--- src/rtl/rr_arb_pkg.sv ---
// Shared arbiter types and helpers: FSM state encoding, default requester
// count, and a one-hot to index decoder reused by other arbiters.
package rr_arb_pkg;

  typedef enum logic {ARB_IDLE, ARB_GRANT} arb_state_t;

  localparam int RR_ARB_DEFAULT_N = 4;

  // Highest set bit wins; callers only pass one-hot vectors up to 32 bits.
  function automatic int onehot_to_idx(input logic [31:0] oh);
    onehot_to_idx = 0;
    for (int i = 0; i < 32; i++)
      if (oh[i]) onehot_to_idx = i;
  endfunction

endpackage

--- src/rtl/rr_ring_pointer.sv ---
// One-hot rotating priority pointer. Loading index i moves priority to i+1 (mod N).
module rr_ring_pointer #(
  parameter int N  = 4,
  parameter int IW = $clog2(N)
) (
  input  logic          clk,
  input  logic          rst,
  input  logic          load,
  input  logic [IW-1:0] idx,
  output logic [N-1:0]  ptr
);

  always_ff @(posedge clk) begin
    if (rst)
      ptr <= N'(1);
    else if (load)
      ptr <= (int'(idx) == N-1) ? N'(1) : (N'(1) << (idx + 1'b1));
  end

endmodule

--- src/rtl/rr_ring_arbiter.sv ---
// Round-robin arbiter with grant-until-release. Define RR_ARB_TIMEOUT_EN to
// build a hold counter that force-releases a grant after TIMEOUT cycles.
module rr_ring_arbiter
  import rr_arb_pkg::*;
#(
  parameter int N       = RR_ARB_DEFAULT_N,
  parameter int TIMEOUT = 16
) (
  input  logic                 clk,
  input  logic                 rst,
  input  logic [N-1:0]         req,
  input  logic                 done,
  output logic [N-1:0]         grant,
  output logic [$clog2(N)-1:0] grant_id,
  output logic                 busy,
  output logic                 timeout
);

  localparam int IW = $clog2(N);

  arb_state_t    state, state_n;
  logic [N-1:0]  ptr;
  logic [N-1:0]  grant_n;
  logic [IW-1:0] id_n, pick_id;
  logic          busy_n, to_n, pick_hit, rel, forced, ptr_load;
  int            p, j;

`ifdef RR_ARB_TIMEOUT_EN
  localparam int CW = $clog2(TIMEOUT+1);
  logic [CW-1:0] cnt, cnt_n;
`endif

  rr_ring_pointer #(.N(N), .IW(IW)) u_ptr (
    .clk  (clk),
    .rst  (rst),
    .load (ptr_load),
    .idx  (grant_id),
    .ptr  (ptr)
  );

  // Circular scan starting at the pointer position.
  always_comb begin
    pick_hit = 1'b0;
    pick_id  = '0;
    j        = 0;
    p        = onehot_to_idx(32'(ptr));
    for (int k = 0; k < N; k++) begin
      j = p + k;
      if (j >= N) j = j - N;
      if (!pick_hit && req[j]) begin
        pick_hit = 1'b1;
        pick_id  = IW'(j);
      end
    end
  end

  always_comb begin
    state_n  = state;
    grant_n  = grant;
    id_n     = grant_id;
    busy_n   = busy;
    to_n     = 1'b0;
    ptr_load = 1'b0;
    rel      = done || !req[grant_id];
    forced   = 1'b0;
`ifdef RR_ARB_TIMEOUT_EN
    cnt_n    = cnt;
    forced   = (cnt == CW'(TIMEOUT-1));
`endif
    case (state)
      ARB_IDLE: begin
        if (pick_hit) begin
          state_n = ARB_GRANT;
          grant_n = N'(1) << pick_id;
          id_n    = pick_id;
          busy_n  = 1'b1;
`ifdef RR_ARB_TIMEOUT_EN
          cnt_n   = '0;
`endif
        end
      end
      ARB_GRANT: begin
        if (rel || forced) begin
          state_n  = ARB_IDLE;
          grant_n  = '0;
          id_n     = '0;
          busy_n   = 1'b0;
          ptr_load = 1'b1;
          // A real release in the deadline cycle wins over the timeout.
          to_n     = forced && !rel;
        end
`ifdef RR_ARB_TIMEOUT_EN
        else begin
          cnt_n = cnt + 1'b1;
        end
`endif
      end
      default: state_n = ARB_IDLE;
    endcase
  end

  always_ff @(posedge clk) begin
    if (rst) begin
      state    <= ARB_IDLE;
      grant    <= '0;
      grant_id <= '0;
      busy     <= 1'b0;
      timeout  <= 1'b0;
`ifdef RR_ARB_TIMEOUT_EN
      cnt      <= '0;
`endif
    end else begin
      state    <= state_n;
      grant    <= grant_n;
      grant_id <= id_n;
      busy     <= busy_n;
      timeout  <= to_n;
`ifdef RR_ARB_TIMEOUT_EN
      cnt      <= cnt_n;
`endif
    end
  end

endmodule

--- config.mk ---
export PLATFORM = asap7
export DESIGN_NAME = rr_ring_arbiter
export DESIGN_NICKNAME = d
export VERILOG_FILES = /design/src/rtl/rr_arb_pkg.sv /design/src/rtl/rr_ring_pointer.sv /design/src/rtl/rr_ring_arbiter.sv
export SDC_FILE = /design/constraint.sdc
export NUM_CORES = 1
export LEC_CHECK = 0
export BUFFER_PORTS_ARGS = -buffer_cell BUFx2_ASAP7_75t_R
export CORE_UTILIZATION = 35
export CORNER = BC
export DETAILED_ROUTE_END_ITERATION = 10
export PLACE_DENSITY_LB_ADDON = 0.1
export REMOVE_ABC_BUFFERS = 1
export SYNTH_ARGS = -nofsm -noshare
export SYNTH_HDL_FRONTEND = slang
export SYNTH_SLANG_ARGS = --single-unit
--- constraint.sdc ---
# times in ps, capacitances in fF
create_clock -name clk -period 250 [get_ports clk]
set_input_delay 50 -clock clk [delete_from_list [all_inputs] [get_ports clk]]
set_output_delay 50 -clock clk [all_outputs]
set_load 2 [all_outputs]
==> reports/qor.csv, run 1 <==
stage,metric,value,unit
grt,M3 GRT Util,0.0932,
layout,fin cells,148,
clock_tree,clock-pin transition on the worst setup and hold timing paths,15,ps
power_and_ir_drop,static leakage,7.49,nW
timing,# setup viols final,0,
placed_design,Detailed Place HPWL,161,um
timing,Max Slew Vio Count,0,
logic_synthesis,Ys Warns,1,
timing,Worst Tran Pin Value,63.6,ps
logic_synthesis,sequential area share after synthesis,0.287,
clock_tree,clock root buffer,BUFx2,
clock_tree,TritonCTS Buffers,3,
clock_tree,CTS resizes,0,
logic_synthesis,cell taking the most area after synthesis,DFFHQNx1,
logic_synthesis,Async SR Flop Fraction,0,
power_and_ir_drop,total power,204,uW
layout,Area Growth Syn to Fin,18.4,%
timing,unrepaired setup endpoints after global routing,no,
detailed_routing,vias,846,
timing,fmax,4550,MHz
worst_setup_path,nature of the critical path endpoint,flip-flop,
clock_tree,CTS tree,built,
logic_synthesis,"Primary FF master, synth",DFFHQNx1,
logic_synthesis,top-count cell post-synth,INVx1,
clock_tree,Post-CTS Setup Bufs,0,
logic_synthesis,post-synth top area share,0.287,
timing,fin crit period,220,ps
die,Die Ht,7.65,um
grt,GR Overflow Total,0,
clock_tree,Skew-Pair Late Insertion Delay,29,ps
layout,fraction of layout cells with a size suffix above 1,0.435,
detailed_routing,routed vias/inst,5.72,
placed_design,routability cong.,0.496,
logic_synthesis,Avg Inst Size Synth,0.119,um^2
detailed_routing,routed wire length per instance,1.36,um
detailed_routing,Routed WL,201,um
power_and_ir_drop,Power Density,15400,mW/mm^2
clock_tree,clock tree buffer depth,2,
worst_setup_path,Startpoint Class,flip-flop,
logic_synthesis,Syn Inst Count,94,
detailed_routing,Final ANT Viol Nets,0,
hold_path,Worst Hold Class,input port to flip-flop,
die,die span in x,7.65,um
die,row cnt,20,
run_status,status,"finished, final reports clean",
clock_tree,H-tree depth,1,
placed_design,Buffers on Ports,13,
grt,GR Layer Usage M2,0.0923,
logic_synthesis,mapped cell area,11.2,um^2
logic_synthesis,adder-cell share of the synthesized area,0,
timing,crit share post-route,0.879,
layout,n_diodes,0,
detailed_routing,drt drc,0,
die,I/O pin total,15,
clock_tree,cts hold-fix bufs,0,
clock_tree,Clock Sink Count,11,
timing,Fin. Hold Viols,0,
worst_setup_path,critical path class,flip-flop to flip-flop,
timing,Slew HR,0.801,
worst_setup_path,Worst Path Required,278,ps
die,Starting Density,0.369,
logic_synthesis,main combinational cell family by area after synthesis,compound AO/OA/AOI/OAI gates,
layout,Final nets,116,
die,DIE AREA,58.6,um^2
worst_setup_path,"setup slack, reg-to-reg",30,ps
logic_synthesis,simple-gate area share of the yosys netlist,0.250,
grt,Total Routing Usage GR,0.0467,
grt,most used routing layer,M3,
grt,first-pass GRT wire length,346,um
detailed_routing,Initial DRC Count,11,
power_and_ir_drop,Worst VDD drop,6770,uV
logic_synthesis,Synth cell types,25,
layout,Multi-input gate area,6.75,um^2
flow_run,Max Cap Viol,0,
logic_synthesis,Synth area leaders,"DFFHQNx1, OA21x2, NOR2x1, NAND2x1, INVx1",
logic_synthesis,Yosys reg bits,11,
timing,setup TNS,0,ps
logic_synthesis,xor/xnor share of the synthesized area,0,
layout,register area,3.21,um^2
grt,grt M4 use,0.0269,
placed_design,Placed Instances,144,
die,core area,30.3,um^2
logic_synthesis,Compound-Gate Fraction of Synth Area,0.353,
grt,largest net degree at the start of global routing,11,
layout,Fill cells,171,
worst_setup_path,crit path max fanout,10,
grt,vias in the first global route,823,
logic_synthesis,Synth top cells by count,"INVx1, DFFHQNx1, OA21x2, NOR2x1, NAND2x1",
timing,Post-Route Skew,1.42,ps
worst_setup_path,CP arrival,248,ps
detailed_routing,Pre-antenna DRT Iters,2,
## routing by layer
layer | vias to the layer above | wire [um]
M1 | 354 | -
M2 | 451 | 81
M3 | 30 | 97
M4 | 11 | 13
M5 | 0 | 8
M6 | 0 | 0
M7 | - | 0
## kinds of logic (layout without fill, tap and decap cells)
group / after synthesis / count (layout)
other cells: 1 / 1
simple gates: 31 / 31
flops: 11 / 11
compound gates: 31 / 31
buf+inv: 20 / 34
## area by class of cell
type,instances,share of cell area
multi-input cells,62,0.510
tie cells,1,0.00330
clock buffers,4,0.0220
inverters,16,0.0562
flip-flops and latches,11,0.242
repair buffers,14,0.0782
well taps,40,0.0881
## report_power, final
group | total (mW) | switching [mW] | internal, mW
registers | 0.0837 | 0.00670 | 0.0769
logic | 0.0769 | 0.0376 | 0.0393
clock network | 0.0438 | 0.0226 | 0.0212
total | 0.204 | 0.0669 | 0.137
## sequential cells by signal, indices dropped and copies added, names as in the netlist
register   cells
busy           1
grant          4
grant_id       2
state          1
u_ptr.ptr      3
## placed cells by master (no fill, tap or decap), types with 4 or more instances in the layout
cell	instances
BUFx2	17
INVx1	14
DFFHQNx1	11
OA21x2	10
NOR2x1	9
NAND2x1	8
AND3x1	6
AND2x2	4
OA211x2	4
AO33x2	4
## worst paths after layout
path | from | end | depth (start not counted)
setup / recovery | u_ptr.ptr[3] | grant[1] | 6
hold reg to reg | busy | busy | 2
setup reg to reg | u_ptr.ptr[3] | grant[1] | 6
hold / removal | rst | grant_id[1] | 2
## worst max-delay path, cell delays in order, from the launching register on
cell,delay [ps]
DFFHQNx1,63
OAI21x1,29
OA211x2,39
OA211x2,23
AO211x2,21
AND2x4,15
AO33x2,27
## per-stage QoR
step                utilization  worst slack (ps)  cell area, um^2  hold WS [ps]
floorplan                     -              35.5             10.7          44.7
global placement          0.427              27.4             12.9          46.3
detailed placement        0.427              26.1             12.9          46.5
CTS                       0.437              30.7             13.2          29.1
global route              0.437              25.9             13.2          28.8
finish                    0.437              30.3             13.2          29.9
No activity file was read; power rests on OpenSTA's default activity.
==> run 2, diff against run 1 <==
--- a/config.mk
+++ b/config.mk
@@ -5,12 +5,12 @@
 export SDC_FILE = /design/constraint.sdc
 export NUM_CORES = 1
 export LEC_CHECK = 0
+export ABC_AREA = 1
 export BUFFER_PORTS_ARGS = -buffer_cell BUFx2_ASAP7_75t_R
 export CORE_UTILIZATION = 35
 export CORNER = BC
 export DETAILED_ROUTE_END_ITERATION = 10
 export PLACE_DENSITY_LB_ADDON = 0.1
-export REMOVE_ABC_BUFFERS = 1
 export SYNTH_ARGS = -nofsm -noshare
 export SYNTH_HDL_FRONTEND = slang
 export SYNTH_SLANG_ARGS = --single-unit
==> reports/qor.csv, run 2 <==
stage,metric,value,unit
grt,first-pass GRT wire length,471,um
clock_tree,Skew-Pair Late Insertion Delay,30,ps
hold_path,HP Start,rst,
detailed_routing,routed vias/inst,5.15,
die,row cnt,24,
logic_synthesis,Ys Warns,1,
layout,Largest Register,grant,
clock_tree,clock tree buffer depth,2,
logic_synthesis,"Primary FF master, synth",DFFHQNx1,
detailed_routing,Final ANT Viol Nets,0,
timing,hold slack,33.7,ps
timing,fin crit period,237,ps
worst_setup_path,Slowest cell on crit path,DFFHQNx1,
placed_design,routability cong.,0.490,
detailed_routing,Routed WL,261,um
die,Die Ht,8.76,um
worst_setup_path,worst-path cell chain,INVx2 > OAI21x1 > NAND2x1 > NAND2x2 > NOR2x2 > NAND2x2 > NAND2x2 > NAND2x2 > INVx4 > AOI22x1 > NOR2x2,
timing,Slew HR,0.766,
layout,Final nets,167,
hold_path,Hold Path Sink,grant[2],
logic_synthesis,top-count cell post-synth,NAND2x1,
placed_design,pre-CTS setup slack,6.73,ps
placed_design,Buffers on Ports,13,
worst_setup_path,"setup slack, reg-to-reg",13,ps
layout,Area Growth Syn to Fin,14.7,%
worst_setup_path,critical path class,flip-flop to flip-flop,
grt,largest net degree at the start of global routing,11,
clock_tree,clock-pin transition on the worst setup and hold timing paths,16,ps
die,Starting Density,0.369,
detailed_routing,drt drc,0,
worst_setup_path,Startpoint Class,flip-flop,
die,die span in x,8.76,um
layout,fraction of layout cells with a size suffix above 1,0.252,
hold_path,cell depth of the worst min-delay path,2,
detailed_routing,routed wire length per instance,1.26,um
logic_synthesis,Avg Inst Size Synth,0.111,um^2
timing,crit share post-route,0.949,
layout,max reg flops,4,
power_and_ir_drop,Worst VDD drop,3070,uV
timing,fmax,4220,MHz
power_and_ir_drop,static leakage,10.7,nW
layout,Largest regs,"grant: 4 flops, u_ptr.ptr: 3 flops, grant_id: 2 flops",
worst_setup_path,most used cell along the critical path,NAND2x2,
detailed_routing,Initial DRC Count,9,
worst_setup_path,R2R depth,11,
timing,setup TNS,0,ps
worst_setup_path,Worst Path Required,279,ps
timing,unrepaired setup endpoints after global routing,no,
layout,most frequent cells in the layout,"NAND2x1, INVx1, NOR2x1",
timing,# setup viols final,0,
logic_synthesis,Yosys reg bits,11,
placed_design,Detailed Place HPWL,234,um
flow_run,Max Cap Viol,0,
timing,Post-Route Skew,1.45,ps
layout,n_diodes,0,
detailed_routing,Pre-antenna DRT Iters,4,
die,core area,43.4,um^2
timing,Worst Tran Pin Value,74.7,ps
logic_synthesis,Synth cell types,24,
clock_tree,Clock Sink Count,11,
worst_setup_path,reg-to-reg endpoint,grant_id[1],
run_status,status,"finished, final reports clean",
logic_synthesis,post-synth top area share,0.201,
grt,vias in the first global route,1085,
clock_tree,clock root buffer,BUFx2,
worst_setup_path,CP max stage delay,56,ps
power_and_ir_drop,Power Density,29300,mW/mm^2
power_and_ir_drop,total power,538,uW
die,I/O pin total,15,
grt,GR Overflow Total,0,
logic_synthesis,Synth top cells by count,"NAND2x1, INVx1, NOR2x1, AOI21x1, OAI21x1",
worst_setup_path,CP arrival,266,ps
timing,Fin. Hold Viols,0,
logic_synthesis,sequential area share after synthesis,0.201,
worst_setup_path,nature of the critical path endpoint,flip-flop,
clock_tree,CTS resizes,0,
clock_tree,CTS tree,built,
logic_synthesis,Syn Inst Count,144,
detailed_routing,vias,1067,
worst_setup_path,crit path max fanout,10,
timing,final worst slack,12.9,ps
clock_tree,cts hold-fix bufs,0,
clock_tree,H-tree depth,1,
hold_path,Worst Hold Class,input port to flip-flop,
logic_synthesis,synthesized net count,151,
worst_setup_path,RR Startpoint,u_ptr.ptr[2],
clock_tree,TritonCTS Buffers,3,
grt,Total Routing Usage GR,0.0473,
logic_synthesis,Synth area leaders,"DFFHQNx1, NAND2x1, NOR2x1, AOI21x1, OAI21x1",
die,DIE AREA,76.7,um^2
clock_tree,Post-CTS Setup Bufs,0,
logic_synthesis,Async SR Flop Fraction,0,
layout,"commonest non-fill, non-tap cell in the layout",NAND2x1,
timing,Max Slew Vio Count,0,
logic_synthesis,cell taking the most area after synthesis,DFFHQNx1,
logic_synthesis,mapped cell area,16.0,um^2
## run 2: per-layer routing
layer / wire length (um) / vias up / GRT usage
M7: 0 / - / 0
M6: 0 / 0 / 0
M5: 10 / 0 / 0.0135
M4: 17 / 9 / 0.0188
M3: 124 / 31 / 0.0974
M2: 108 / 550 / 0.0992
M1: - / 477 / -
## run 2: cell families after synthesis
family | after synthesis | synth area share
and+or+nand+nor | 67 | 0.439
AOI/OAI and AO/OA | 35 | 0.243
buffers and inverters | 30 | 0.114
DFF | 11 | 0.201
other | 1 | 0.00273
## run 2: critical path, delay by kind of cell, from the launching register on
family                 cells  cell delay (ps)
AO/OA/AOI/OAI              2               51
AND/OR/NAND/NOR            7              107
flip-flops                 1               56
buffers and inverters      2               18
## run 2: worst max path at each step
stage                             from          end  slack, ps  cells past startpoint
after floorplan           u_ptr.ptr[1]  grant_id[1]         33                     11
after global routing      u_ptr.ptr[2]  grant_id[1]        0.8                     11
final                     u_ptr.ptr[2]  grant_id[1]         13                     11
after detailed placement  u_ptr.ptr[2]  grant_id[1]          7                     11
after global placement    u_ptr.ptr[2]  grant_id[1]         12                     11
after CTS                 u_ptr.ptr[2]  grant_id[1]         12                     11
## run 2: stage by stage
step           cell area (um^2)  std cells   util
3_5_place_dp               18.1        203  0.416
6_report                   18.3        207  0.423
5_1_grt                    18.3        207  0.423
4_1_cts                    18.3        207  0.423
3_3_place_gp               18.1        203  0.416
2_1_floorplan              16.0        144      -
## run 2: layout make-up
type	count	area [um^2]
well taps	48	1.40
inverters	24	1.18
flip-flops and latches	11	3.21
tie cells	1	0.0437
clock buffers	4	0.292
multi-input cells	102	10.9
fillers	237	25.0
repair buffers	17	1.30
## run 2: report_power, final
part | switching [mW] | internal [mW] | total [mW]
clock | 0.0233 | 0.0212 | 0.0445
combinational | 0.243 | 0.127 | 0.371
sequential | 0.0193 | 0.103 | 0.122
==> run 3, diff against run 2 <==
--- a/config.mk
+++ b/config.mk
@@ -6,7 +6,11 @@
 export NUM_CORES = 1
 export LEC_CHECK = 0
 export ABC_AREA = 1
+export ABC_CLOCK_PERIOD_IN_PS = 250
 export BUFFER_PORTS_ARGS = -buffer_cell BUFx2_ASAP7_75t_R
+export CAP_MARGIN = 5
+export CELL_PAD_IN_SITES_DETAIL_PLACEMENT = 1
+export CELL_PAD_IN_SITES_GLOBAL_PLACEMENT = 1
 export CORE_UTILIZATION = 35
 export CORNER = BC
 export DETAILED_ROUTE_END_ITERATION = 10
==> reports/qor.csv, run 3 (synthesis gave the netlist of run 2 again) <==
stage,metric,value,unit
layout,Final nets,169,
clock_tree,Clock Sink Count,11,
hold_path,HP Start,rst,
hold_path,Hold Path Sink,grant[1],
timing,setup TNS,0,ps
timing,Post-Route Skew,1.71,ps
worst_setup_path,CP arrival,258,ps
layout,most frequent cells in the layout,"NAND2x1, INVx1, NOR2x1",
timing,Worst Tran Pin Value,74.1,ps
clock_tree,clock tree buffer depth,2,
die,die span in x,8.76,um
die,I/O pin total,15,
power_and_ir_drop,Worst VDD drop,3160,uV
flow_run,Max Cap Viol,0,
worst_setup_path,critical path class,flip-flop to flip-flop,
grt,largest net degree at the start of global routing,11,
die,core area,43.4,um^2
clock_tree,Post-CTS Setup Bufs,0,
detailed_routing,Final ANT Viol Nets,0,
layout,fin area,18.6,um^2
grt,first-pass GRT wire length,506,um
placed_design,Detailed Place HPWL,261,um
detailed_routing,Routed WL,299,um
layout,n_diodes,0,
clock_tree,Skew-Pair Late Insertion Delay,30,ps
detailed_routing,vias,1129,
hold_path,cell depth of the worst min-delay path,2,
power_and_ir_drop,static leakage,11.0,nW
hold_path,Worst Hold Class,input port to flip-flop,
timing,# setup viols final,0,
timing,Slew HR,0.769,
timing,Fin. Hold Viols,0,
timing,crit share post-route,0.915,
die,Die Ht,8.76,um
run_status,status,"finished, final reports clean",
clock_tree,CTS tree,built,
detailed_routing,Initial DRC Count,20,
grt,Total Routing Usage GR,0.0511,
grt,vias in the first global route,1124,
timing,fin crit period,229,ps
detailed_routing,routed wire length per instance,1.43,um
clock_tree,cts hold-fix bufs,0,
layout,Area Growth Syn to Fin,16.1,%
layout,Fill cells,299,
worst_setup_path,RR Startpoint,u_ptr.ptr[1],
clock_tree,clock root buffer,BUFx2,
worst_setup_path,"setup slack, reg-to-reg",21,ps
clock_tree,H-tree depth,1,
placed_design,placed cell area,18.1,um^2
placed_design,Buffers on Ports,13,
grt,GR Overflow Total,0,
layout,Largest regs,"grant: 4 flops, u_ptr.ptr: 3 flops, grant_id: 2 flops",
die,row cnt,24,
detailed_routing,Pre-antenna DRT Iters,2,
layout,Largest Register,grant,
worst_setup_path,crit path max fanout,8,
worst_setup_path,nature of the critical path endpoint,flip-flop,
die,DIE AREA,76.7,um^2
timing,Max Slew Vio Count,0,
detailed_routing,drt drc,0,
worst_setup_path,R2R depth,11,
placed_design,routability cong.,0.499,
timing,fmax,4370,MHz
clock_tree,clock-pin transition on the worst setup and hold timing paths,16,ps
layout,fraction of layout cells with a size suffix above 1,0.261,
power_and_ir_drop,Power Density,29700,mW/mm^2
worst_setup_path,reg-to-reg endpoint,grant_id[1],
worst_setup_path,Worst Path Required,279,ps
timing,unrepaired setup endpoints after global routing,no,
clock_tree,TritonCTS Buffers,3,
layout,"commonest non-fill, non-tap cell in the layout",NAND2x1,
worst_setup_path,Startpoint Class,flip-flop,
layout,max reg flops,4,
die,Starting Density,0.369,
clock_tree,CTS resizes,0,
detailed_routing,routed vias/inst,5.40,
[run 3: final cells by class]
cell class | instances | area [um^2] | area share
well taps | 48 | 1.40 | 0.0754
multi-input cells | 102 | 10.9 | 0.588
flip-flops and latches | 11 | 3.21 | 0.173
inverters | 24 | 1.18 | 0.0636
tie cells | 1 | 0.0437 | 0.00235
clock buffers | 4 | 0.292 | 0.0157
repair buffers | 19 | 1.53 | 0.0824
[run 3: stage by stage]
step,worst slack (ps),power (mW),instances,hold slack (ps),utilization
global route,9.14,0.574,209,32.8,0.428
floorplan,32.7,0.456,144,35.3,-
finish,21.2,0.551,209,33.4,0.428
detailed placement,4.85,0.504,203,36.7,0.416
global placement,11.6,0.503,203,36.8,0.416
CTS,10.4,0.547,207,33.3,0.423
[run 3: worst max path at each step]
stage,from,to,slack (ps),cells after the start
6_report,u_ptr.ptr[1],grant_id[1],21,11
2_1_floorplan,u_ptr.ptr[1],grant_id[1],33,11
4_1_cts,u_ptr.ptr[2],grant[0],10,10
3_3_place_gp,u_ptr.ptr[3],grant_id[0],12,9
5_1_grt,u_ptr.ptr[1],grant_id[1],9,11
3_5_place_dp,u_ptr.ptr[2],grant_id[1],5,11
[run 3: power breakdown]
part / leakage [nW] / internal (mW) / total (mW) / switching [mW]
clock network: 0.174 / 0.0212 / 0.0444 / 0.0232
logic: 9.01 / 0.134 / 0.383 / 0.249
registers: 1.78 / 0.103 / 0.123 / 0.0198
[run 3: metal layers]
metal	up-vias	GRT usage	routed length [um]
M1	481	-	-
M2	604	0.114	126
M3	30	0.104	151
M4	14	0.0161	11
M5	0	0.0118	9
M6	0	0	0
M7	-	0	0
[run 3: worst max-delay path: stages, from the launching register on]
cell      delay [ps]
DFFHQNx1          49
INVx1             16
AOI21x1           38
NAND2x1           13
NAND2x1           19
NOR2x2            15
NAND2x2           12
NAND2x2           11
NAND2x2           18
INVx4              9
AOI22x1           15
NOR2x2             8
